Note: the PDK is modified. The flow below ran on ASAP7 with modified .lib files, in which the cells' delays, pin capacitances and power were randomly rescaled. The results are therefore not those of the original ASAP7. The other PDK files (.lef, .gds, wire RC) are unchanged.

<file path="config.mk">
export PLATFORM = asap7
export DESIGN_NAME = rename_stage
export DESIGN_NICKNAME = d
export VERILOG_FILES = /design/src/rtl/rename_stage_pkg.sv /design/src/rtl/rename_stage_free_list.sv /design/src/rtl/rename_stage.sv
export SDC_FILE = /design/constraint.sdc
export NUM_CORES = 1
export LEC_CHECK = 0
export BC_NLDM_LIB_FILES = /design/modified/asap7sc7p5t_AO_RVT_FF_nldm_211120.lib /design/modified/asap7sc7p5t_INVBUF_RVT_FF_nldm_220122.lib /design/modified/asap7sc7p5t_OA_RVT_FF_nldm_211120.lib /design/modified/asap7sc7p5t_SIMPLE_RVT_FF_nldm_211120.lib /design/modified/asap7sc7p5t_SEQ_RVT_FF_nldm_220123.lib
export BUFFER_PORTS_ARGS = -buffer_cell BUFx3_ASAP7_75t_R
export CAP_MARGIN = 40
export CORE_ASPECT_RATIO = 1.25
export CORE_MARGIN = 2
export CORE_UTILIZATION = 50
export CORNER = BC
export DETAILED_ROUTE_END_ITERATION = 12
export PLACE_DENSITY = 0.7
export RECOVER_POWER = 100
export SYNTH_ARGS = -nofsm -noshare
export SYNTH_HDL_FRONTEND = slang
export SYNTH_SLANG_ARGS = --single-unit
</file>
<file path="constraint.sdc">
# times in ps, capacitances in fF
create_clock -name clk -period 940 [get_ports clk]
set_input_delay 141 -clock clk [delete_from_list [all_inputs] [get_ports clk]]
set_output_delay 141 -clock clk [all_outputs]
set_load 3 [all_outputs]
</file>
<file path="src/rtl/rename_stage_pkg.sv">
// Shared widths, reset constants and small combinational helpers for the rename stage.
package rename_stage_pkg;

  localparam int unsigned PHYS_REGS      = 32;
  localparam int unsigned TAG_W          = $clog2(PHYS_REGS);
  localparam int unsigned NUM_SRC        = 3;
  localparam int unsigned NUM_DST        = 2;
  localparam int unsigned AREG_W         = 4;
  localparam int unsigned NUM_CONST_AREG = 4;
  localparam int unsigned NUM_RAT        = 2 ** AREG_W - NUM_CONST_AREG;
  localparam int unsigned OPND_W         = 9;
  localparam int unsigned RENAMED_OP_SZ  = 4 + 16 + NUM_SRC * OPND_W + NUM_DST * TAG_W;

  // Every physical tag is free after reset/flush except tag 0, the discard sink.
  localparam logic [PHYS_REGS-1:0] FREE_RESET = {{(PHYS_REGS - 1){1'b1}}, 1'b0};

  // Value of a constant architectural register; 2 and 3 expose the next PC.
  function automatic logic [7:0] const_operand(input logic [1:0] sel, input logic [15:0] pc);
    logic [15:0] next_pc;
    logic [7:0]  val;
    next_pc = pc + 16'd1;
    case (sel)
      2'd0:    val = 8'h00;
      2'd1:    val = 8'h01;
      2'd2:    val = next_pc[7:0];
      default: val = next_pc[15:8];
    endcase
    return val;
  endfunction

  // Index of the lowest set bit; 0 when none is set (tag 0 is never free).
  function automatic logic [TAG_W-1:0] lowest_set(input logic [PHYS_REGS-1:0] vec);
    logic [TAG_W-1:0] idx;
    idx = '0;
    for (int unsigned i = PHYS_REGS; i > 0; i--) begin
      if (vec[i-1]) idx = TAG_W'(i - 1);
    end
    return idx;
  endfunction

endpackage

</file>
<file path="src/rtl/rename_stage_free_list.sv">
// Physical-tag free list: bitmap, two cascaded lowest-first pickers and a live count.
module rename_stage_free_list
  import rename_stage_pkg::*;
(
  input  logic             clk,
  input  logic             rst_n,
  input  logic             flush,
  input  logic             alloc_first,
  input  logic             alloc_second,
  input  logic             free_valid,
  input  logic [TAG_W-1:0] free_tag,
  output logic [TAG_W-1:0] first_tag,
  output logic [TAG_W-1:0] second_tag,
  output logic [TAG_W:0]   free_count
);

  logic [PHYS_REGS-1:0] bitmap;
  logic [PHYS_REGS-1:0] bitmap_next;
  logic [PHYS_REGS-1:0] without_first;

  // The second picker sees the bitmap with the first pick removed.
  assign first_tag     = lowest_set(bitmap);
  assign without_first = bitmap & ~(PHYS_REGS'(1) << first_tag);
  assign second_tag    = lowest_set(without_first);

  // Population count of the current bitmap.
  always_comb begin
    free_count = '0;
    for (int unsigned i = 0; i < PHYS_REGS; i++) begin
      free_count = free_count + (TAG_W + 1)'(bitmap[i]);
    end
  end

  // Allocations clear bits; a freed tag only becomes pickable from the next cycle.
  always_comb begin
    bitmap_next = bitmap;
    if (alloc_first)  bitmap_next[first_tag]  = 1'b0;
    if (alloc_second) bitmap_next[second_tag] = 1'b0;
    if (free_valid && (free_tag != '0)) bitmap_next[free_tag] = 1'b1;
  end

  // Bitmap register; flush restores the all-free state.
  always_ff @(posedge clk or negedge rst_n) begin
    if (!rst_n) begin
      bitmap <= FREE_RESET;
    end else if (flush) begin
      bitmap <= FREE_RESET;
    end else begin
      bitmap <= bitmap_next;
    end
  end

endmodule

</file>
<file path="src/rtl/rename_stage.sv">
// Rename stage: RAT, operand resolution, tag allocation and the registered output op.
module rename_stage
  import rename_stage_pkg::*;
(
  input  logic                         clk,
  input  logic                         rst_n,
  input  logic                         in_valid,
  output logic                         in_ready,
  input  logic [3:0]                   in_opcode,
  input  logic [NUM_SRC*AREG_W-1:0]    in_src,
  input  logic [NUM_DST*AREG_W-1:0]    in_dst,
  input  logic [15:0]                  in_pc,
  output logic                         out_valid,
  input  logic                         out_ready,
  output logic [3:0]                   out_opcode,
  output logic [15:0]                  out_pc,
  output logic [NUM_SRC*OPND_W-1:0]    out_src,
  output logic [NUM_DST*TAG_W-1:0]     out_dst,
  input  logic                         wb_valid,
  input  logic [TAG_W-1:0]             wb_tag,
  input  logic [7:0]                   wb_value,
  input  logic                         free_valid,
  input  logic [TAG_W-1:0]             free_tag,
  input  logic                         flush,
  input  logic [NUM_RAT*8-1:0]         arf_values
);

  logic                     rat_valid [NUM_RAT];
  logic [TAG_W-1:0]         rat_tag   [NUM_RAT];
  logic [7:0]               rat_value [NUM_RAT];

  logic [TAG_W:0]           free_count;
  logic [TAG_W-1:0]         first_tag;
  logic [TAG_W-1:0]         second_tag;
  logic [NUM_DST-1:0]       dst_needs;
  logic [AREG_W-1:0]        dst_idx [NUM_DST];
  logic [TAG_W-1:0]         dst_tag [NUM_DST];
  logic [TAG_W:0]           need_cnt;
  logic                     accept;
  logic                     alloc_first;
  logic                     alloc_second;
  logic [NUM_SRC*OPND_W-1:0] src_resolved;
  logic [NUM_DST*TAG_W-1:0]  dst_packed;
  logic [RENAMED_OP_SZ-1:0]  op_q;

  // Which destinations need a physical tag, and how many in total.
  always_comb begin
    need_cnt = '0;
    for (int unsigned d = 0; d < NUM_DST; d++) begin
      dst_idx[d]   = in_dst[d*AREG_W +: AREG_W] - AREG_W'(NUM_CONST_AREG);
      dst_needs[d] = in_dst[d*AREG_W +: AREG_W] >= AREG_W'(NUM_CONST_AREG);
      need_cnt     = need_cnt + (TAG_W + 1)'(dst_needs[d]);
    end
  end

  // A lone renamed destination takes the first pick, whichever slot it is in.
  always_comb begin
    dst_tag[0] = dst_needs[0] ? first_tag : '0;
    dst_tag[1] = '0;
    if (dst_needs[1]) dst_tag[1] = dst_needs[0] ? second_tag : first_tag;
    dst_packed = {dst_tag[1], dst_tag[0]};
  end

  assign in_ready     = (!out_valid || out_ready) && (free_count >= need_cnt) && !flush;
  assign accept       = in_valid && in_ready;
  assign alloc_first  = accept && (|dst_needs);
  assign alloc_second = accept && (&dst_needs);

  rename_stage_free_list u_free_list (
    .clk          (clk),
    .rst_n        (rst_n),
    .flush        (flush),
    .alloc_first  (alloc_first),
    .alloc_second (alloc_second),
    .free_valid   (free_valid),
    .free_tag     (free_tag),
    .first_tag    (first_tag),
    .second_tag   (second_tag),
    .free_count   (free_count)
  );

  // Source resolution against the pre-update RAT with same-cycle writeback bypass.
  always_comb begin
    src_resolved = '0;
    for (int unsigned s = 0; s < NUM_SRC; s++) begin
      logic [AREG_W-1:0] areg;
      logic [AREG_W-1:0] idx;
      areg = in_src[s*AREG_W +: AREG_W];
      idx  = areg - AREG_W'(NUM_CONST_AREG);
      if (areg < AREG_W'(NUM_CONST_AREG)) begin
        src_resolved[s*OPND_W +: OPND_W] = {1'b0, const_operand(areg[1:0], in_pc)};
      end else if (rat_valid[idx]) begin
        src_resolved[s*OPND_W +: OPND_W] = {1'b0, rat_value[idx]};
      end else if (wb_valid && (wb_tag == rat_tag[idx])) begin
        src_resolved[s*OPND_W +: OPND_W] = {1'b0, wb_value};
      end else begin
        src_resolved[s*OPND_W +: OPND_W] = {1'b1, {(8 - TAG_W){1'b0}}, rat_tag[idx]};
      end
    end
  end

  // RAT update: writeback capture first, rename writes last so they win (dst[1] over dst[0]).
  always_ff @(posedge clk or negedge rst_n) begin
    if (!rst_n) begin
      for (int unsigned i = 0; i < NUM_RAT; i++) begin
        rat_valid[i] <= 1'b1;
        rat_tag[i]   <= '0;
        rat_value[i] <= '0;
      end
    end else if (flush) begin
      for (int unsigned i = 0; i < NUM_RAT; i++) begin
        rat_valid[i] <= 1'b1;
        rat_value[i] <= arf_values[i*8 +: 8];
      end
    end else begin
      for (int unsigned i = 0; i < NUM_RAT; i++) begin
        if (wb_valid && !rat_valid[i] && (rat_tag[i] == wb_tag)) begin
          rat_valid[i] <= 1'b1;
          rat_value[i] <= wb_value;
        end
      end
      if (accept) begin
        for (int unsigned d = 0; d < NUM_DST; d++) begin
          if (dst_needs[d]) begin
            rat_valid[dst_idx[d]] <= 1'b0;
            rat_tag[dst_idx[d]]   <= dst_tag[d];
          end
        end
      end
    end
  end

  // Output register: loads on accept, holds while stalled, drops on consume or flush.
  always_ff @(posedge clk or negedge rst_n) begin
    if (!rst_n) begin
      out_valid <= 1'b0;
      op_q      <= '0;
    end else if (flush) begin
      out_valid <= 1'b0;
    end else if (accept) begin
      out_valid <= 1'b1;
      op_q      <= {in_opcode, in_pc, src_resolved, dst_packed};
    end else if (out_ready) begin
      out_valid <= 1'b0;
    end
  end

  assign {out_opcode, out_pc, out_src, out_dst} = op_q;

endmodule

</file>
<file path="asap7_excerpts/config.mk">
# Excerpt of asap7/config.mk
# A value set with ?= is a default, which the design's own settings replace.
export DONT_USE_CELLS          = *x1p*_ASAP7* *xp*_ASAP7*
export DONT_USE_CELLS          += SDF* ICG*
export IO_PLACER_H             ?= M4
export IO_PLACER_V             ?= M5
export MIN_ROUTING_LAYER       ?= M2
export MIN_CLK_ROUTING_LAYER   ?= M4
export MAX_ROUTING_LAYER       ?= M7
</file>
<file path="asap7_excerpts/tech.lef">
# Excerpt of asap7/lef/asap7_tech_1x_201209.lef
LAYER M2
  TYPE ROUTING ;
  DIRECTION HORIZONTAL ;
  WIDTH 0.018 ;
  PITCH 0.045 0.036 ;
END M2
LAYER M3
  TYPE ROUTING ;
  DIRECTION VERTICAL ;
  PITCH 0.036 ;
  WIDTH 0.018 ;
END M3
LAYER M4
  TYPE ROUTING ;
  DIRECTION HORIZONTAL ;
  PITCH 0.048 ;
  WIDTH 0.024 ;
END M4
LAYER M5
  TYPE ROUTING ;
  DIRECTION VERTICAL ;
  PITCH 0.048 ;
  WIDTH 0.024 ;
END M5
LAYER M6
  TYPE ROUTING ;
  DIRECTION HORIZONTAL ;
  PITCH 0.064 ;
  WIDTH 0.032 ;
END M6
LAYER M7
  TYPE ROUTING ;
  DIRECTION VERTICAL ;
  PITCH 0.064 ;
  WIDTH 0.032 ;
  TYPE ROUTING ;
  DIRECTION VERTICAL ;
END M7
# Excerpt of asap7/lef/asap7sc7p5t_28_R_1x_220121a.lef
SITE asap7sc7p5t
  CLASS CORE ;
  SIZE 0.054 BY 0.270 ;
END asap7sc7p5t
</file>
<file path="asap7_excerpts/setRC.tcl">
# Excerpt of asap7/setRC.tcl
# kohm/um and fF/um, for estimates until the routed wires are extracted.
set_layer_rc -layer M2 -resistance 4.62311E-02 -capacitance 1.84542E-01
set_layer_rc -layer M3 -resistance 3.63251E-02 -capacitance 1.53955E-01
set_layer_rc -layer M4 -resistance 2.03083E-02 -capacitance 1.89434E-01
set_layer_rc -layer M5 -resistance 1.93005E-02 -capacitance 1.71593E-01
set_layer_rc -layer M6 -resistance 1.18619E-02 -capacitance 1.76146E-01
set_layer_rc -layer M7 -resistance 1.25311E-02 -capacitance 1.47030E-01
set_wire_rc -signal -resistance 3.23151E-02 -capacitance 1.73323E-01
set_wire_rc -clock -resistance 5.13971E-02 -capacitance 1.44549E-01
</file>
<file path="asap7_excerpts/modified/cells.lib">
/* modified .lib (not the original values) */
/* Excerpt of the modified library that the flow read. Cells: for some kinds of gate, the type with
   the most total area after synthesis of the first run. Some cells of the worst setup path after
   synthesis of the first run are included. Some of that path's arcs have their delay table, with
   only the index points near the path's slews and loads. Where several tables fit an arc's edges,
   the slowest sets its delay; tables that set no delay on this path are left out. The other tables
   are samples, cut to their first index points. Units and nominal conditions, the same in each
   file, are given once. Other cells, attributes and tables are omitted. */
/* /design/modified/asap7sc7p5t_AO_RVT_FF_nldm_211120.lib (modified) */
library (asap7sc7p5t_AO_RVT_FF_nldm_211120) {
  delay_model : table_lookup;
  capacitive_load_unit (1,ff);
  leakage_power_unit : "1pW";
  time_unit : "1ps";
  voltage_unit : "1V";
  nom_voltage : 0.77;
  lu_table_template (delay_template_7x7_x1) {
    variable_1 : input_net_transition;
    variable_2 : total_output_net_capacitance;
  }
  cell (AO21x1_ASAP7_75t_R) {
    area : 0.08748;
    leakage_power () {
      value : 59.0509;
    }
    pin (Y) {
      direction : output;
      function : "(A1 * A2) + (B)";
    }
    pin (A1) {
      direction : input;
      capacitance : 0.688209;
    }
    pin (A2) {
      direction : input;
      capacitance : 0.703932;
    }
    pin (B) {
      direction : input;
      capacitance : 0.704254;
    }
  }
  cell (AO221x1_ASAP7_75t_R) {
    area : 0.1458;
    pin (Y) {
      direction : output;
      function : "(A1 * A2) + (B1 * B2) + (C)";
      timing () {
        related_pin : "B1";
        timing_sense : positive_unate;
        timing_type : combinational;
        when : "(A1 * !A2 * B2 * !C)";
        cell_rise (delay_template_7x7_x1) {
          index_1 ("10, 20, 40");
          index_2 ("0.72, 1.44");
          values ( \
            "23.7787, 27.1547", \
            "27.4278, 30.7937", \
            "32.6771, 36.1079" \
          );
        }
      }
    }
    pin (A1) {
      direction : input;
      capacitance : 0.582082;
    }
    pin (A2) {
      direction : input;
      capacitance : 0.544135;
    }
    pin (B1) {
      direction : input;
      capacitance : 0.633183;
    }
    pin (B2) {
      direction : input;
      capacitance : 0.59672;
    }
    pin (C) {
      direction : input;
      capacitance : 0.593197;
    }
  }
}
/* /design/modified/asap7sc7p5t_INVBUF_RVT_FF_nldm_220122.lib (modified) */
library (asap7sc7p5t_INVBUF_RVT_FF_nldm_211120) {
  lu_table_template (delay_template_7x7_x1) {
    variable_1 : input_net_transition;
    variable_2 : total_output_net_capacitance;
  }
  cell (BUFx2_ASAP7_75t_R) {
    area : 0.0729;
    leakage_power () {
      value : 53.0569;
    }
    pin (Y) {
      direction : output;
      function : "A";
      timing () {
        related_pin : "A";
        timing_sense : positive_unate;
        timing_type : combinational;
        cell_fall (delay_template_7x7_x1) {
          index_1 ("5, 10, 20");
          index_2 ("5.76, 11.52");
          values ( \
            "26.801, 36.3809", \
            "29.0232, 38.6003", \
            "33.3523, 42.8711" \
          );
        }
      }
    }
    pin (A) {
      direction : input;
      capacitance : 0.761695;
    }
  }
  cell (INVx1_ASAP7_75t_R) {
    area : 0.04374;
    leakage_power () {
      value : 28.7023;
    }
    pin (Y) {
      direction : output;
      function : "!A";
      timing () {
        related_pin : "A";
        timing_sense : negative_unate;
        timing_type : combinational;
        cell_fall (delay_template_7x7_x1) {
          index_1 ("5, 10, 20, 40, 80");
          index_2 ("0.72, 1.44, 2.88, 5.76");
          values ( \
            "4.36501, 5.93227, 9.0483, 15.2513", \
            "5.4967, 7.38114, 10.5738, 16.7164", \
            "6.9205, 9.44899, 13.3538, 19.7618", \
            "8.69645, 12.1055, 17.3857, 25.3424", \
            "10.7937, 15.3682, 22.3395, 33.133" \
          );
        }
      }
    }
    pin (A) {
      direction : input;
      capacitance : 0.895668;
    }
  }
}
/* /design/modified/asap7sc7p5t_OA_RVT_FF_nldm_211120.lib (modified) */
library (asap7sc7p5t_OA_RVT_FF_nldm_211120) {
  lu_table_template (delay_template_7x7_x1) {
    variable_1 : input_net_transition;
    variable_2 : total_output_net_capacitance;
  }
  power_lut_template (power_template_7x7_x1) {
    variable_1 : input_transition_time;
    variable_2 : total_output_net_capacitance;
  }
  cell (OA211x2_ASAP7_75t_R) {
    area : 0.11664;
    leakage_power () {
      value : 51.6389;
    }
    pin (Y) {
      direction : output;
      function : "(A1 * B * C) + (A2 * B * C)";
      internal_power () {
        related_pin : "C";
        when : "(!A1 * A2 * B)";
        rise_power (power_template_7x7_x1) {
          index_1 ("5, 10");
          index_2 ("1.44, 2.88, 5.76");
          values ( \
            "0.246708, 0.253158, 0.263085", \
            "0.244421, 0.250652, 0.260664" \
          );
        }
      }
    }
    pin (A1) {
      direction : input;
      capacitance : 0.579048;
    }
    pin (A2) {
      direction : input;
      capacitance : 0.610348;
    }
    pin (B) {
      direction : input;
      capacitance : 0.467608;
    }
    pin (C) {
      direction : input;
      capacitance : 0.478569;
    }
  }
  cell (OA21x2_ASAP7_75t_R) {
    area : 0.10206;
    pin (Y) {
      direction : output;
      function : "(A1 * B) + (A2 * B)";
      timing () {
        related_pin : "B";
        timing_sense : positive_unate;
        timing_type : combinational;
        when : "(A1 * A2)";
        cell_fall (delay_template_7x7_x1) {
          index_1 ("20, 40");
          index_2 ("1.44, 2.88, 5.76");
          values ( \
            "19.0839, 21.4098, 25.4809", \
            "24.1479, 26.575, 30.7507" \
          );
        }
      }
    }
    pin (A1) {
      direction : input;
      capacitance : 0.661642;
    }
    pin (A2) {
      direction : input;
      capacitance : 0.693884;
    }
    pin (B) {
      direction : input;
      capacitance : 0.680863;
    }
  }
}
/* /design/modified/asap7sc7p5t_SIMPLE_RVT_FF_nldm_211120.lib (modified) */
library (asap7sc7p5t_SIMPLE_RVT_FF_nldm_250407) {
  lu_table_template (delay_template_7x7) {
    variable_1 : input_net_transition;
    variable_2 : total_output_net_capacitance;
  }
  power_lut_template (power_template_7x7) {
    variable_1 : input_transition_time;
    variable_2 : total_output_net_capacitance;
  }
  cell (AND2x2_ASAP7_75t_R) {
    area : 0.08748;
    pin (Y) {
      direction : output;
      function : "(A * B)";
      timing () {
        related_pin : "B";
        timing_sense : positive_unate;
        timing_type : combinational;
        cell_fall (delay_template_7x7) {
          index_1 ("10, 20, 40");
          index_2 ("5.76, 11.52, 23.04");
          values ( \
            "24.0191, 31.7622, 46.7336", \
            "27.5706, 35.3043, 50.28", \
            "33.1738, 40.9945, 55.9729" \
          );
        }
      }
    }
    pin (A) {
      direction : input;
      capacitance : 0.825669;
    }
    pin (B) {
      direction : input;
      capacitance : 0.842436;
    }
  }
  cell (AND3x1_ASAP7_75t_R) {
    area : 0.08748;
    cell_leakage_power : 33.5308;
    leakage_power () {
      value : 33.5308;
    }
    pin (Y) {
      direction : output;
      function : "(A * B * C)";
    }
    pin (A) {
      direction : input;
      capacitance : 0.95385;
    }
    pin (B) {
      direction : input;
      capacitance : 0.894173;
    }
    pin (C) {
      direction : input;
      capacitance : 0.942309;
    }
  }
  cell (FAx1_ASAP7_75t_R) {
    area : 0.20412;
    cell_leakage_power : 69.8064;
    leakage_power () {
      value : 69.8064;
    }
    pin (CON) {
      direction : output;
      function : "(!A * !B) + (!A * !CI) + (!B * !CI)";
    }
    pin (SN) {
      direction : output;
      function : "(A * B * !CI) + (A * !B * CI) + (!A * B * CI) + (!A * !B * !CI)";
      timing () {
        related_pin : "CON";
        timing_sense : negative_unate;
        timing_type : combinational_rise;
        when : "(!A * !B * CI)";
        cell_rise (delay_template_7x7) {
          index_1 ("40, 80, 160");
          index_2 ("0.72, 1.44");
          values ( \
            "20.3148, 25.6856", \
            "26.6356, 33.7149", \
            "35.4786, 44.7507" \
          );
        }
      }
    }
    pin (A) {
      direction : input;
      capacitance : 2.3702;
    }
    pin (B) {
      direction : input;
      capacitance : 2.6007;
    }
    pin (CI) {
      direction : input;
      capacitance : 1.9155;
    }
  }
  cell (NAND2x1_ASAP7_75t_R) {
    area : 0.08748;
    cell_leakage_power : 67.9112;
    leakage_power () {
      value : 67.9112;
    }
    pin (Y) {
      direction : output;
      function : "(!A) + (!B)";
      timing () {
        related_pin : "A";
        timing_sense : negative_unate;
        timing_type : combinational;
        cell_rise (delay_template_7x7) {
          index_1 ("5, 10");
          index_2 ("0.72, 1.44, 2.88");
          values ( \
            "6.5917, 8.29362, 11.6019", \
            "7.98488, 9.69697, 13.0278" \
          );
        }
      }
      internal_power () {
        related_pin : "B";
        rise_power (power_template_7x7) {
          index_1 ("5, 10");
          index_2 ("0.72, 1.44, 2.88");
          values ( \
            "0.297841, 0.325636, 0.351069", \
            "0.271648, 0.295764, 0.323814" \
          );
        }
      }
    }
    pin (A) {
      direction : input;
      capacitance : 1.33794;
    }
    pin (B) {
      direction : input;
      capacitance : 1.33988;
    }
  }
  cell (NOR2x1_ASAP7_75t_R) {
    area : 0.08748;
    cell_leakage_power : 26.1476;
    leakage_power () {
      value : 26.1476;
    }
    pin (Y) {
      direction : output;
      function : "(!A * !B)";
      timing () {
        related_pin : "A";
        timing_sense : negative_unate;
        timing_type : combinational;
        cell_rise (delay_template_7x7) {
          index_1 ("5, 10, 20");
          index_2 ("0.72, 1.44, 2.88");
          values ( \
            "7.96274, 10.1797, 14.5158", \
            "9.39302, 11.6807, 16.0385", \
            "11.2357, 13.9633, 18.8055" \
          );
        }
      }
    }
    pin (A) {
      direction : input;
      capacitance : 1.32912;
    }
    pin (B) {
      direction : input;
      capacitance : 1.34711;
    }
  }
  cell (OR3x1_ASAP7_75t_R) {
    area : 0.08748;
    cell_leakage_power : 68.4383;
    leakage_power () {
      value : 68.4383;
    }
    pin (Y) {
      direction : output;
      function : "(A) + (B) + (C)";
    }
    pin (A) {
      direction : input;
      capacitance : 0.830193;
    }
    pin (B) {
      direction : input;
      capacitance : 0.778747;
    }
    pin (C) {
      direction : input;
      capacitance : 0.82076;
    }
  }
  cell (OR5x1_ASAP7_75t_R) {
    area : 0.11664;
    pin (Y) {
      direction : output;
      function : "(A) + (B) + (C) + (D) + (E)";
      timing () {
        related_pin : "B";
        timing_sense : positive_unate;
        timing_type : combinational;
        cell_fall (delay_template_7x7) {
          index_1 ("10, 20, 40");
          index_2 ("0.72, 1.44, 2.88");
          values ( \
            "34.2905, 38.0948, 44.2796", \
            "36.7747, 40.5823, 46.7501", \
            "41.6383, 45.4981, 51.716" \
          );
        }
      }
    }
    pin (A) {
      direction : input;
      capacitance : 0.720522;
    }
    pin (B) {
      direction : input;
      capacitance : 0.663547;
    }
    pin (C) {
      direction : input;
      capacitance : 0.661002;
    }
    pin (D) {
      direction : input;
      capacitance : 0.661518;
    }
    pin (E) {
      direction : input;
      capacitance : 0.713294;
    }
  }
  cell (TIEHIx1_ASAP7_75t_R) {
    area : 0.04374;
    cell_leakage_power : 0.536205;
    leakage_power () {
      value : 0.536205;
    }
    pin (H) {
      direction : output;
      function : "1";
    }
  }
  cell (XOR2x2_ASAP7_75t_R) {
    area : 0.16038;
    cell_leakage_power : 149.834;
    leakage_power () {
      value : 149.834;
    }
    pin (Y) {
      direction : output;
      function : "(A * !B) + (!A * B)";
      timing () {
        related_pin : "B";
        timing_sense : non_unate;
        timing_type : combinational;
        cell_rise (delay_template_7x7) {
          index_1 ("20, 40, 80");
          index_2 ("1.44, 2.88");
          values ( \
            "39.6932, 43.366", \
            "45.8935, 49.5499", \
            "54.9319, 58.5932" \
          );
        }
      }
    }
    pin (A) {
      direction : input;
      capacitance : 1.1452;
    }
    pin (B) {
      direction : input;
      capacitance : 1.244;
    }
  }
}
/* /design/modified/asap7sc7p5t_SEQ_RVT_FF_nldm_220123.lib (modified) */
library (asap7sc7p5t_SEQ_RVT_FF_nldm_220123) {
  lu_table_template (delay_template_7x7) {
    variable_1 : input_net_transition;
    variable_2 : total_output_net_capacitance;
  }
  power_lut_template (passive_power_template_7x1) {
    variable_1 : input_transition_time;
  }
  cell (DFFASRHQNx1_ASAP7_75t_R) {
    area : 0.37908;
    leakage_power () {
      value : 99.1489;
    }
    pin (QN) {
      direction : output;
      function : "IQN";
      timing () {
        related_pin : "CLK";
        timing_sense : non_unate;
        timing_type : rising_edge;
        cell_rise (delay_template_7x7) {
          index_1 ("5, 10");
          index_2 ("0.72, 1.44, 2.88, 5.76");
          values ( \
            "31.0329, 33.9997, 38.8965, 47.0261", \
            "32.3056, 35.2808, 40.1801, 48.3079" \
          );
        }
      }
    }
    pin (CLK) {
      direction : input;
      capacitance : 0.704413;
      internal_power () {
        when : "(!D * !RESETN * !SETN * !QN)";
        rise_power (passive_power_template_7x1) {
          index_1 ("5, 10, 20");
          values ( \
            "0.297705, 0.293397, 0.289225" \
          );
        }
      }
    }
    pin (D) {
      direction : input;
      capacitance : 0.872801;
    }
    pin (RESETN) {
      direction : input;
      capacitance : 1.12407;
    }
    pin (SETN) {
      direction : input;
      capacitance : 1.63024;
    }
    ff (IQN,IQNN) {
      clear : "!SETN";
      clocked_on : "CLK";
      next_state : "!D";
      preset : "!RESETN";
    }
  }
}
</file>
# results with the modified .lib
==> The excerpt's cells in the synthesized netlist of the first run <==
{ "synth_cell_usage": {"columns": ["cell_type", "n", "total_area_um2"], "rows": [
  ["DFFASRHQNx1", 258, 97.803],
  ["OA211x2", 367, 42.807],
  ["NAND2x1", 384, 33.592],
  ["AO21x1", 225, 19.683],
  ["INVx1", 362, 15.834],
  ["BUFx2", 214, 15.601],
  ["AO221x1", 70, 10.206],
  ["OA21x2", 94, 9.594],
  ["XOR2x2", 57, 9.142],
  ["AND3x1", 93, 8.136],
  ["OR3x1", 91, 7.961],
  ["AND2x2", 80, 6.998],
  ["NOR2x1", 69, 6.036],
  ["FAx1", 19, 3.878],
  ["OR5x1", 2, 0.233],
  ["TIEHIx1", 1, 0.044],
  ["types not in the excerpt (30)", 429, 50.388],
  ["all cells", 2815, 337.935]
]} }

==> Worst setup path after synthesis of the first run, arc by arc <==
Ideal clock, no wire load.
{ "synth_path_start": {"kind": "reg-to-reg", "launch_clk_at_ps": 0.0} }
{ "synth_arcs": {"columns": ["cell_type", "pins", "edges", "in_slew_ps", "fanout", "load_cap_fF", "arc_delay_ps"], "rows": [
  ["DFFASRHQNx1", "CLK to QN", "rise to rise", 0.0, 3, 2.36, 35.8],
  ["BUFx3", "A to Y", "rise to rise", 20.3, 10, 10.63, 34.4],
  ["XOR2x2", "B to Y", "rise to rise", 33.6, 2, 1.39, 43.8],
  ["INVx1", "A to Y", "rise to fall", 12.9, 1, 2.37, 10.2],
  ["FAx1", "A to CON", "fall to rise", 13.4, 1, 1.24, 23.1],
  ["FAx1", "CON to SN", "rise to fall", 39.5, 1, 0.90, 18.0],
  ["INVx1", "A to Y", "fall to rise", 28.5, 1, 2.60, 16.1],
  ["FAx1", "B to CON", "rise to fall", 20.5, 1, 2.60, 29.9],
  ["FAx1", "CON to SN", "fall to rise", 43.2, 1, 0.90, 22.2],
  ["INVx1", "A to Y", "rise to fall", 36.0, 1, 2.37, 14.8],
  ["FAx1", "A to CON", "fall to rise", 18.3, 1, 2.60, 33.3],
  ["FAx1", "CON to SN", "rise to fall", 66.2, 1, 0.90, 21.0],
  ["(+8 left out)", null, null, null, null, null, null],
  ["INVx1", "A to Y", "rise to fall", 10.4, 1, 0.70, 5.5],
  ["AO21x1", "B to Y", "fall to fall", 6.1, 1, 0.66, 19.6],
  ["OR5x1", "B to Y", "fall to fall", 10.3, 1, 0.47, 33.0],
  ["OA211x2", "C to Y", "fall to fall", 12.2, 1, 0.76, 31.1],
  ["BUFx2", "A to Y", "fall to fall", 10.6, 9, 7.79, 32.7],
  ["AND2x2", "B to Y", "fall to fall", 30.6, 10, 8.44, 34.2],
  ["OA21x2", "B to Y", "fall to fall", 27.0, 1, 0.76, 19.7],
  ["BUFx2", "A to Y", "fall to fall", 7.7, 7, 6.45, 29.2],
  ["AND2x2", "B to Y", "fall to fall", 26.1, 8, 10.25, 35.3],
  ["AOI21x1", "A1 to Y", "fall to rise", 31.6, 2, 1.34, 17.0],
  ["AO221x1", "B1 to Y", "rise to rise", 28.3, 1, 0.70, 29.5],
  ["AO21x1", "B to Y", "rise to rise", 12.7, 1, 0.87, 16.7]
]} }
{ "synth_path_end": {"arrival_time_ps": 834.9, "required_ps": 927.3, "path_slack_ps": 92.4} }

# results with the modified .lib
==> results.txt, run 1 <==
----------------------------------------------------
[GRT]
  Overflow left after global routing ... 0
  GR Util M2 ... 0.292
  GR M4 Demand/Resource ... 0.0288
  Global router's overall resource usage ... 0.141
  Global-route M3 utilization ... 0.307
  Wire length of the first global-routing pass ... 15.9 mm
  Maximum number of pins on one net before global-route repair ... 81
  Busiest layer in global routing ... M3
  Number of global-route vias before repair ... 25856

[Hold path]
  Start point of the worst hold path ... op_q[31]$_DFFE_PN0P_
  Hold crit path type ... reg -> reg

[STA]
  Setup TNS ... 0 ps
  Max Transition Viols Final ... 135
  Setup repair after global routing missed its margin ... false
  Number of endpoints with negative hold slack in the final report ... 0
  Transition time at the pin with the least slew margin ... 506 ps
  Maximum achievable frequency ... 1100 MHz
  Final critical-path share of the clock period ... 0.963
  Number of failing setup endpoints in the final timing report ... 0
  Final clock skew ... 15.1 ps
  Final critical delay including setup and external delays ... 905 ps
  Worst slew margin ... -0.580

[Clock tree]
  Max Root-Sink Buffers ... 3
  Clock Sink Count ... 258
  TritonCTS Buffers ... 14
  Clk Tree Root Cell ... BUFx8
  Clock tree from TritonCTS ... done
  H-tree lvl count ... 1
  Clock transition at the register clock pins on the worst setup and hold paths after CTS ... 26 ps
  Clk Latency, worst-skew pair ... 106 ps
  Post-CTS Hold Fix Bufs ... 0

[Yosys]
  Average size of a mapped cell ... 0.120 um2
  Largest area contributor in the netlist ... DFFASRHQNx1
  Top cells by instance count after synthesis ... 384 x NAND2x1, 367 x OA211x2, 362 x INVx1
  Count leader, synth ... NAND2x1
  Cell types occupying the most area after synthesis ... DFFASRHQNx1 29%, OA211x2 13%, NAND2x1 9.9%, AO21x1 5.8%, AOI21x1 4.8%
  Area of the mapped netlist ... 338 um2
  Fraction of registers with async set/reset ... 1.00
  Gate Count Post-Synth ... 2815
  Dominant register cell in the synthesized netlist ... DFFASRHQNx1
  Synth warn ... 1
  Share of the synthesized area in the top cell type ... 0.289
  Total of flip-flops plus latches after synthesis ... 258
  Part of the Yosys area used for sequential elements ... 0.289
  Number of unique standard cell types used by synthesis ... 46

[Power and ir drop]
  Comb pwr share ... 0.377
  Pwr dens ... 3830 nW/um2
  Switching pwr ... 535 uW
  Clock network fraction of design power ... 0.322
  Sequential group share of total power ... 0.300
  Pleak ... 144 nW
  Internal power ... 872 uW
  IR Drop Worst-Case VDD ... 1970 uV
  Switching fraction of total power ... 0.380

[Placed design]
  Final HPWL from detailed placement ... 8.31 mm
  Placed Instances ... 3292
  Routability congestion estimate from global placement ... 0.672
  Port-buffer cells ... 219

[Drt]
  Final routed wirelength across all metal layers ... 11.2 mm
  Total routed wire length on the M2 layer ... 3.25 mm
  Via/cell ratio ... 8.98
  Total length of routed M4 wires ... 1.44 mm
  Final routed DRC violation total ... 0
  Per-cell routed wire length ... 3.35 um
  Total M3 wirelength after detailed routing ... 5.74 mm
  DRC violation total after the first TritonRoute iteration ... 962
  Number of iterations in the first detailed-routing pass ... 8
  Post-detailed-route count of antenna-violating nets ... 0
  Total via count in the routed design ... 29964

[Setup path]
  Startpoint of the worst setup timing path ... u_free_list.bitmap[0]$_DFF_PN0_
  Largest fanout of any net on the critical path ... 3
  Start of the worst register-to-register path ... u_free_list.bitmap[0]$_DFF_PN0_
  Category of the critical setup timing path ... reg -> out
  Startpoint class of the critical path ... flip-flop
  Worst endpoint data arrival time ... 764 ps
  Data required time of the worst path ... 799 ps
  Endpoint class of the critical path ... output port

[Run status]
  Violations in the final reports ... max-capacitance violations, max-slew violations
  Result of the run ... finished, violations left

[Finish]
  Area growth syn-to-layout ... 8.84%
  Net count, final ... 3297
  Share of post-route cells with drive strength above 1 ... 0.313
  Total inserted antenna cells ... 0
  Final standard cell count with taps included and fillers excluded ... 3338

[Job]
  Max Cap Violations ... 1

[Floorplan]
  Initial standard-cell utilization of the core ... 0.505
  Floorplan die area ... 901 um2
  Die H ... 33.1 um
  Std-Cell Core Area ... 669 um2
  Die boundary width ... 27.3 um
  Count of boundary I/O pins ... 220
  Placement row count ... 107

----------------------------------------------------
## cells by family after synthesis
family	Yosys count	synth area share
AO/OA/AOI/OAI	1028	0.342
AND/OR/NAND/NOR	823	0.217
buffers and inverters	602	0.100
flip-flops	258	0.289
XOR/XNOR	83	0.0394
adder cells (fa/ha/maj)	20	0.0119
other	1	0.000129
## final cells by class
| cell class | count | area (um2) |
|---|---|---|
| inverter | 363 | 15.9 |
| sequential | 258 | 97.8 |
| tie | 258 | 11.3 |
| multi-input combinational | 1954 | 206 |
| clock buffer | 21 | 5.90 |
| clock inverter | 2 | 0.190 |
| fill | 3747 | 301 |
| timing repair buffer | 268 | 24.3 |
| tap | 214 | 6.24 |
## worst max-delay path: stages (launching register included)
cell,delay (ps)
DFFASRHQNx1,46
XOR2x2,42
INVx1,10
FAx1,45
INVx1,19
FAx1,53
INVx1,17
FAx1,59
INVx1,19
FAx1,54
INVx1,17
FAx1,66
FAx1,56
OA211x2,32
INVx1,6
AO21x1,20
OR5x1,34
OA211x2,39
BUFx6f,26
## registers in the layout (all words and copies together), names as in the netlist
signal,count
rat_value,96
rat_valid,12
u_free_list.bitmap,32
out_valid,1
rat_tag,60
op_q,57
## worst paths after layout
kind / to / slack (ps) / cells past startpoint
worst min-delay path: op_q[31]$_DFFE_PN0P_ / 48 / 2
worst max-delay path: in_ready / 35 / 18
min in group asynchronous: op_q[40]$_DFFE_PN0P_ / 164 / 1
worst min register to register: op_q[31]$_DFFE_PN0P_ / 48 / 2
worst max register to register: rat_tag[32]$_DFFE_PN0P_ / 44 / 23
max in group asynchronous: rat_valid[9]$_DFF_PN1_ / 327 / 3
## layout by cell type, fill, tap and decap left out, types with 3 or more instances in the layout
cell type      n
TIEHIx1      258
OAI22x1        5
DFFASRHQNx1  258
NAND2x1      384
XOR2x2        57
AOI22x1        9
OA33x2         4
AO32x2         8
AO21x2         3
OR3x1         91
AND3x1        94
BUFx8          3
BUFx3        184
NOR2x1        69
BUFx2         71
OR2x2         34
BUFx16f       14
AND2x2        80
AND4x1        50
AO22x1         6
XNOR2x2       26
OR4x1          9
AO221x2        6
OAI21x1       22
BUFx6f         6
AO32x1        64
BUFx24         5
OA21x2        94
AO21x1       225
NAND3x1        4
FAx1          19
OA211x2      367
AOI21x1      139
AO221x1       70
INVx1        361
## power groups by stage
stage | Clock, mW | Combinational, mW | Sequential [mW]
2_1_floorplan | 0 | 0.418 | 0.411
3_3_place_gp | 0 | 0.524 | 0.428
3_5_place_dp | 0 | 0.532 | 0.428
4_1_cts | 0.452 | 0.535 | 0.419
5_1_grt | 0.464 | 0.546 | 0.424
6_report | 0.454 | 0.531 | 0.423
## through the flow
stage / area [um2] / util / total power [mW] / hold WS [ps] / worst slack (ps)
after floorplan: 349 / - / 0.829 / 42.3 / 92.4
after global placement: 359 / 0.536 / 0.952 / 46.8 / 70.3
after detailed placement: 361 / 0.539 / 0.961 / 47.0 / 60.1
after CTS: 367 / 0.549 / 1.41 / 47.6 / 7.52
after global routing: 368 / 0.550 / 1.43 / 49.4 / 0.142
final: 368 / 0.550 / 1.41 / 48.3 / 34.5
## routing by layer
metal | share of wire | vias up
M1 | - | 10212
M2 | 0.29 | 16290
M3 | 0.51 | 2997
M4 | 0.13 | 449
M5 | 0.065 | 10
M6 | 0.000090 | 6
M7 | 0.00072 | -
## repair_timing
action / in CTS / in global routing
setup buffers: 2 / 20
resized for setup: 0 / 1
setup endpoints to repair: 1 / 6
pin swaps: 5 / 10
Power figures use the tool's default switching activity.
==> run 2, diff against run 1 <==
CORE_ASPECT_RATIO = 1.1   (was 1.25)
# results with the modified .lib
==> results.txt, run 2 (same netlist as run 1, synthesis figures left out) <==
----------------------------------------------------
[Run status]
  Result of the run ... finished, violations left (unchanged)
  Violations in the final reports ... max-slew violations (was max-capacitance violations, max-slew violations)

[Setup path]
  CP bufs+invs ... 6 (was 7)
  Startpoint class of the critical path ... flip-flop (unchanged)
  Worst endpoint data arrival time ... 776 ps (was 764 ps)
  Startpoint of the worst setup timing path ... u_free_list.bitmap[18]$_DFF_PN1_ (was u_free_list.bitmap[0]$_DFF_PN0_)
  CP Cell Sequence ... INVx1 > FAx1 > FAx1 > INVx1 > FAx1 > INVx1 > FAx1 > INVx1 > FAx1 > FAx1 > OA211x2 > INVx1 > AO21x1 > OR5x1 > OA211x2 > BUFx3 (was XOR2x2 > INVx1 > FAx1 > INVx1 > FAx1 > INVx1 > FAx1 > INVx1 > FAx1 > INVx1 > FAx1 > FAx1 > OA211x2 > INVx1 > AO21x1 > OR5x1 > OA211x2 > BUFx6f)
  Endpoint class of the critical path ... output port (unchanged)
  Max incr delay on CP ... 69 ps (was 66 ps)
  Largest fanout of any net on the critical path ... 8 (was 3)
  Data required time of the worst path ... 799 ps (about the same)
  Category of the critical setup timing path ... reg -> out (unchanged)
  Crit path capture ... in_ready (unchanged)
  Dominant delay contributor by cell family on the critical path ... adder cells (unchanged)
  Critical Path Slowest Stage Cell ... FAx1 (unchanged)
  Start of the worst register-to-register path ... u_free_list.bitmap[18]$_DFF_PN1_ (was u_free_list.bitmap[0]$_DFF_PN0_)
  Critical R2R Capture ... rat_tag[11]$_DFFE_PN0P_ (was rat_tag[32]$_DFFE_PN0P_)
  R2R cell count ... 21 (was 23)
  Most used cell, CP ... FAx1
  R2r setup slk ... 30 ps (was 44 ps)
  Number of stages on the worst setup path ... 16 (was 18)

[Power and ir drop]
  Sequential group share of total power ... 0.303 (was 0.300)
  Pleak ... 142 nW (was 144 nW)
  Internal power ... 851 uW (was 872 uW)
  Pwr dens ... 3820 nW/um2 (was 3830 nW/um2)
  Switching fraction of total power ... 0.389 (was 0.380)
  Clock network fraction of design power ... 0.316 (was 0.322)
  Comb pwr share ... 0.381 (was 0.377)
  Switching pwr ... 543 uW (was 535 uW)
  Power Total ... 1.39 mW (was 1.41 mW)
  IR Drop Worst-Case VDD ... 2410 uV (was 1970 uV)

[Drt]
  Final routed DRC violation total ... 0 (unchanged)
  Per-cell routed wire length ... 3.31 um (was 3.35 um)
  Final routed wirelength across all metal layers ... 10.9 mm (was 11.2 mm)
  DRC violation total after the first TritonRoute iteration ... 1073 (was 962)
  Number of iterations in the first detailed-routing pass ... 5 (was 8)
  Via/cell ratio ... 9.02 (was 8.98)
  Total via count in the routed design ... 29832 (was 29964)
  Post-detailed-route count of antenna-violating nets ... 0 (unchanged)

[Clock tree]
  TritonCTS Buffers ... 15 (was 14)
  Max Root-Sink Buffers ... 3 (unchanged)
  Clk Tree Root Cell ... BUFx8 (unchanged)
  H-tree lvl count ... 1 (unchanged)
  Clock tree from TritonCTS ... done (unchanged)
  Count of cells resized by post-cts repair ... 0 (unchanged)
  Post-CTS Hold Fix Bufs ... 0 (unchanged)
  Clock Sink Count ... 258 (unchanged)
  Clock transition at the register clock pins on the worst setup and hold paths after CTS ... 24 ps (was 26 ps)
  Clk Latency, worst-skew pair ... 107 ps (was 106 ps)

[STA]
  Setup repair after global routing missed its margin ... false (unchanged)
  Number of endpoints with negative hold slack in the final report ... 0 (unchanged)
  Final critical-path share of the clock period ... 0.975 (was 0.963)
  Setup TNS ... 0 ps (unchanged)
  Final clock skew ... 13.2 ps (was 15.1 ps)
  Transition time at the pin with the least slew margin ... 449 ps (was 506 ps)
  Worst slew margin ... -0.404 (was -0.580)
  Maximum achievable frequency ... 1090 MHz (was 1100 MHz)
  Max Transition Viols Final ... 199 (was 135)
  Number of failing setup endpoints in the final timing report ... 0 (unchanged)
  Final critical delay including setup and external delays ... 917 ps (was 905 ps)

[GRT]
  Global router's overall resource usage ... 0.139 (was 0.141)
  Overflow left after global routing ... 0 (unchanged)
  Number of global-route vias before repair ... 25646 (was 25856)
  Wire length of the first global-routing pass ... 15.7 mm (was 15.9 mm)
  Maximum number of pins on one net before global-route repair ... 96 (was 81)

[Placed design]
  Routability congestion estimate from global placement ... 0.663 (was 0.672)
  Port-buffer cells ... 219 (unchanged)
  Final HPWL from detailed placement ... 8.10 mm (was 8.31 mm)

[Finish]
  Top library cells by usage in the layout, fill and taps aside ... 384 x NAND2x1, 367 x OA211x2, 361 x INVx1, 258 x DFFASRHQNx1, 258 x TIEHIx1 (unchanged)
  Largest registers in the final layout ... rat_value: 96 flops, rat_tag: 60 flops, op_q: 57 flops (unchanged)
  Most common library cell in the layout ignoring fill and taps ... NAND2x1 (unchanged)
  Net count, final ... 3279 (was 3297)
  Register with the most flip-flops ... rat_value (unchanged)
  Max reg flops ... 96 (unchanged)
  Total inserted antenna cells ... 0 (unchanged)
  Share of post-route cells with drive strength above 1 ... 0.310 (was 0.313)
  Area growth syn-to-layout ... 8.09% (was 8.84%)

[Floorplan]
  Placement row count ... 100 (was 107)
  Std-Cell Core Area ... 668 um2 (was 669 um2)
  Die boundary width ... 28.8 um (was 27.3 um)
  Die H ... 31.3 um (was 33.1 um)
  Count of boundary I/O pins ... 220 (unchanged)
  Floorplan die area ... 900 um2 (was 901 um2)
  Initial standard-cell utilization of the core ... 0.506 (was 0.505)

[Hold path]
  Hold Crit Depth ... 1 (was 2)
  Hold crit path type ... reg -> reg (unchanged)

[Job]
  Max Cap Violations ... 0 (was 1)

----------------------------------------------------
-- run 2: cell types whose count changed in the layout (fill, tap and decap cells not counted), sizes merged --
cell / delta
INV: +2
BUF: -18
-- run 2: how the worst min path moves through the flow --
stage	start	endpoint	slack, ps
5_1_grt	arf_values[39]	rat_value[63]$_DFFE_PN0P_	48
3_5_place_dp	rat_tag[3]$_DFFE_PN0P_	rat_tag[3]$_DFFE_PN0P_	47
4_1_cts	rst_n	rat_value[73]$_DFFE_PN0P_	46
2_1_floorplan	rat_tag[3]$_DFFE_PN0P_	rat_tag[3]$_DFFE_PN0P_	42
6_report	rat_tag[3]$_DFFE_PN0P_	rat_tag[3]$_DFFE_PN0P_	48
3_3_place_gp	rat_tag[3]$_DFFE_PN0P_	rat_tag[3]$_DFFE_PN0P_	47
-- run 2: layout make-up --
cell class	instances	area, um2
Inverter	363	15.9
Multi-Input combinational cell	1954	206
Fill cell	3634	303
Clock buffer	22	5.41
Timing Repair Buffer	249	22.3
Clock inverter	4	0.554
Tie cell	258	11.3
Tap cell	200	5.83
Sequential cell	258	97.8
-- run 2: metal layers --
| layer | wire [um] | track usage | vias up |
|---|---|---|---|
| M1 | - | - | 10177 |
| M2 | 3230 | 0.292 | 16188 |
| M3 | 5520 | 0.299 | 3061 |
| M4 | 1540 | 0.0335 | 400 |
| M5 | 643 | 0.0485 | 4 |
| M6 | 1 | 0.0000670 | 2 |
| M7 | 6 | 0.000810 | - |
-- run 2: repair_timing --
item,4_1_cts,5_1_grt
gates cloned,0,0
setup buffers,1,3
pin swaps,7,6
endpoints found under the setup margin,1,1
-- run 2: power groups by stage --
stage               Combinational [mW]  Sequential [mW]  Clock, mW
finish                           0.531            0.422      0.441
global route                     0.545            0.424      0.453
CTS                              0.534            0.419      0.441
detailed placement               0.533            0.428          0
global placement                 0.524            0.427          0
floorplan                        0.418            0.411          0
-- run 2: stage by stage --
step                      cell area, um2  setup WS (ps)   util  std cells  hold WS [ps]
after floorplan                      349           92.4      -       3072          42.3
after global placement               358           79.0  0.537       3271          47.2
after detailed placement             361           71.7  0.540       3277          47.2
after CTS                            367           9.34  0.549       3304          45.6
after global routing                 365          0.838  0.547       3308          48.4
final                                365           23.2  0.547       3308          47.7
==> run 3, diff against run 2 <==
BUFFER_PORTS_ARGS = default   (was -buffer_cell BUFx3_ASAP7_75t_R)
CORE_UTILIZATION = 45   (was 50)
DONT_BUFFER_PORTS = 1   (was default)
PLACE_DENSITY = default   (was 0.7)
# results with the modified .lib
==> results.txt, run 3 (same netlist as run 1, synthesis figures left out) <==
----------------------------------------------------
[Floorplan]
  Placement row count ... 105 (was 100)
  Std-Cell Core Area ... 738 um2 (was 668 um2)
  Count of boundary I/O pins ... 220 (unchanged)
  Floorplan die area ... 986 um2 (was 900 um2)
  Die H ... 32.7 um (was 31.3 um)
  Initial standard-cell utilization of the core ... 0.458 (was 0.506)
  Die boundary width ... 30.1 um (was 28.8 um)

[STA]
  Final critical-path share of the clock period ... 0.972 (was 0.975)
  Number of endpoints with negative hold slack in the final report ... 0 (unchanged)
  Final critical delay including setup and external delays ... 914 ps (was 917 ps)
  Maximum achievable frequency ... 1090 MHz (about the same)
  Max Transition Viols Final ... 235 (was 199)
  Final clock skew ... 14.2 ps (was 13.2 ps)
  Transition time at the pin with the least slew margin ... 535 ps (was 449 ps)
  Worst slew margin ... -0.671 (was -0.404)
  Number of failing setup endpoints in the final timing report ... 0 (unchanged)
  Setup repair after global routing missed its margin ... true (was false)

[Job]
  Max Cap Violations ... 2 (was 0)

[Setup path]
  Data required time of the worst path ... 799 ps (about the same)
  CP Cell Sequence ... XOR2x2 > INVx2 > FAx1 > INVx1 > FAx1 > INVx1 > FAx1 > INVx1 > FAx1 > INVx1 > FAx1 > FAx1 > OA211x2 > INVx1 > AO21x1 > OR5x1 > OA211x2 (was INVx1 > FAx1 > FAx1 > INVx1 > FAx1 > INVx1 > FAx1 > INVx1 > FAx1 > FAx1 > OA211x2 > INVx1 > AO21x1 > OR5x1 > OA211x2 > BUFx3)
  Dominant delay contributor by cell family on the critical path ... adder cells (unchanged)
  Critical Path Slowest Stage Cell ... FAx1 (unchanged)
  Category of the critical setup timing path ... reg -> out (unchanged)
  Max incr delay on CP ... 68 ps (was 69 ps)
  Largest fanout of any net on the critical path ... 6 (was 8)
  Worst endpoint data arrival time ... 773 ps (was 776 ps)
  R2R cell count ... 23 (was 21)
  CP bufs+invs ... 6 (unchanged)
  Most used cell, CP ... FAx1 (unchanged)
  Number of stages on the worst setup path ... 17 (was 16)
  Startpoint class of the critical path ... flip-flop (unchanged)
  Endpoint class of the critical path ... output port (unchanged)

[Drt]
  Total routed wire length on the M2 layer ... 3.69 mm (was 3.23 mm)
  Final routed DRC violation total ... 0 (unchanged)
  Total length of routed M4 wires ... 1.47 mm (was 1.54 mm)
  Final routed wirelength across all metal layers ... 11.4 mm (was 10.9 mm)
  Total via count in the routed design ... 28930 (was 29832)
  Per-cell routed wire length ... 3.63 um (was 3.31 um)
  Via/cell ratio ... 9.19 (was 9.02)
  Total M3 wirelength after detailed routing ... 5.68 mm (was 5.52 mm)
  Post-detailed-route count of antenna-violating nets ... 0 (unchanged)
  DRC violation total after the first TritonRoute iteration ... 832 (was 1073)
  Number of iterations in the first detailed-routing pass ... 4 (was 5)

[Finish]
  Post-route standard cell area excluding fillers ... 348 um2 (was 365 um2)
  Combined area of the multi-input logic cells ... 206 um2 (about the same)
  Share of post-route cells with drive strength above 1 ... 0.258 (was 0.310)
  Net count, final ... 3058 (was 3279)
  Most common library cell in the layout ignoring fill and taps ... NAND2x1 (unchanged)
  Top library cells by usage in the layout, fill and taps aside ... 384 x NAND2x1, 367 x OA211x2, 359 x INVx1, 258 x DFFASRHQNx1, 258 x TIEHIx1 (was 384 x NAND2x1, 367 x OA211x2, 361 x INVx1, 258 x DFFASRHQNx1, 258 x TIEHIx1)
  Area of all sequential standard cells ... 97.8 um2 (unchanged)
  Area growth syn-to-layout ... 2.88% (was 8.09%)
  Largest registers in the final layout ... rat_value: 96 flops, rat_tag: 60 flops, op_q: 57 flops (unchanged)
  Total of fill cells in the finished design ... 4057 (was 3634)
  Register with the most flip-flops ... rat_value (unchanged)
  Total inserted antenna cells ... 0 (unchanged)
  Max reg flops ... 96 (unchanged)

[Power and ir drop]
  Power Total ... 1.28 mW (was 1.39 mW)
  Pwr dens ... 3680 nW/um2 (was 3820 nW/um2)
  Pleak ... 134 nW (was 142 nW)
  IR Drop Worst-Case VDD ... 3410 uV (was 2410 uV)

[Hold path]
  Hold crit path type ... in -> reg (was reg -> reg)
  Hold Crit Depth ... 2 (was 1)

[Placed design]
  Post-DP Area ... 341 um2 (was 361 um2)
  Port-buffer cells ... 0 (was 219)
  Final HPWL from detailed placement ... 8.30 mm (was 8.10 mm)
  Routability congestion estimate from global placement ... 0.613 (was 0.663)

[Run status]
  Violations in the final reports ... max-capacitance violations, max-slew violations (was max-slew violations)
  Result of the run ... finished, violations left (unchanged)

[GRT]
  Global router's overall resource usage ... 0.132 (was 0.139)
  Maximum number of pins on one net before global-route repair ... 139 (was 96)
  Overflow left after global routing ... 0 (unchanged)
  Number of global-route vias before repair ... 24757 (was 25646)
  Wire length of the first global-routing pass ... 16.1 mm (was 15.7 mm)

[Clock tree]
  Clock tree from TritonCTS ... done (unchanged)
  Clock Sink Count ... 258 (unchanged)
  Clk Latency, worst-skew pair ... 107 ps (about the same)
  Max Root-Sink Buffers ... 3 (unchanged)
  Clock transition at the register clock pins on the worst setup and hold paths after CTS ... 26 ps (was 24 ps)
  H-tree lvl count ... 1 (unchanged)
  TritonCTS Buffers ... 15 (unchanged)
  Clk Tree Root Cell ... BUFx8 (unchanged)

----------------------------------------------------
## run 3: changes by cell type in the layout (fill, tap and decap cells not counted), sizes merged
cell	change
CKINVDC	+2
BUF	-222
INV	-2
## run 3: area by class of cell
class | count | area share
clock inverters | 4 | 0.00235
flip-flops and latches | 258 | 0.281
repair buffers | 28 | 0.00822
clock buffers | 21 | 0.0148
tie cells | 258 | 0.0325
multi-input cells | 1954 | 0.593
well taps | 263 | 0.0221
inverters | 363 | 0.0458
## run 3: worst register-to-register path, delay by kind of cell, from the launching register on
kind,cells,stage delay (ps)
compound gates,6,205
fa+ha+maj,6,345
flops,1,48
simple gates,2,78
buf+inv,8,136
xor+xnor,1,45
## run 3: metal layers
| metal | vias to the layer above | global-route usage | part of all wire |
|---|---|---|---|
| M1 | 9735 | - | - |
| M2 | 16302 | 0.284 | 0.32 |
| M3 | 2551 | 0.279 | 0.50 |
| M4 | 336 | 0.0385 | 0.13 |
| M5 | 4 | 0.0414 | 0.052 |
| M6 | 2 | 0 | 0 |
| M7 | - | 0 | 0 |
## run 3: worst paths after layout
kind	endpoint	from	slack (ps)
max	in_ready	u_free_list.bitmap[1]$_DFF_PN1_	26
min in group asynchronous	rat_value[75]$_DFFE_PN0P_	rst_n	141
min reg2reg	rat_tag[3]$_DFFE_PN0P_	rat_tag[3]$_DFFE_PN0P_	51
max reg2reg	rat_tag[17]$_DFFE_PN0P_	u_free_list.bitmap[1]$_DFF_PN1_	63
min	rat_value[71]$_DFFE_PN0P_	arf_values[31]	37
max in group asynchronous	rat_valid[3]$_DFF_PN1_	rst_n	387
## run 3: power by group
part	internal [mW]	switching [mW]
sequential	0.351	0.0719
combinational	0.219	0.214
clock	0.222	0.202
## run 3: timing repair
action | 4_1_cts | 5_1_grt
endpoints found under the setup margin | 0 | 1
setup buffers | 0 | 11
endpoints found under the hold margin | 0 | 0
hold buffers | 0 | 0
resized for setup | 0 | 2
## run 3: stage by stage
| stage | setup TNS (ps) | cells | utilization | hold WS [ps] | setup slack [ps] |
|---|---|---|---|---|---|
| after global routing | -1.91 | 3149 | 0.471 | 32.5 | -1.91 |
| final | 0 | 3149 | 0.471 | 37.3 | 26.0 |
| after detailed placement | 0 | 3111 | 0.462 | 50.1 | 72.3 |
| after floorplan | 0 | 3072 | - | 42.3 | 92.4 |
| after global placement | 0 | 3109 | 0.461 | 50.1 | 86.5 |
| after CTS | 0 | 3136 | 0.470 | 32.1 | 6.60 |
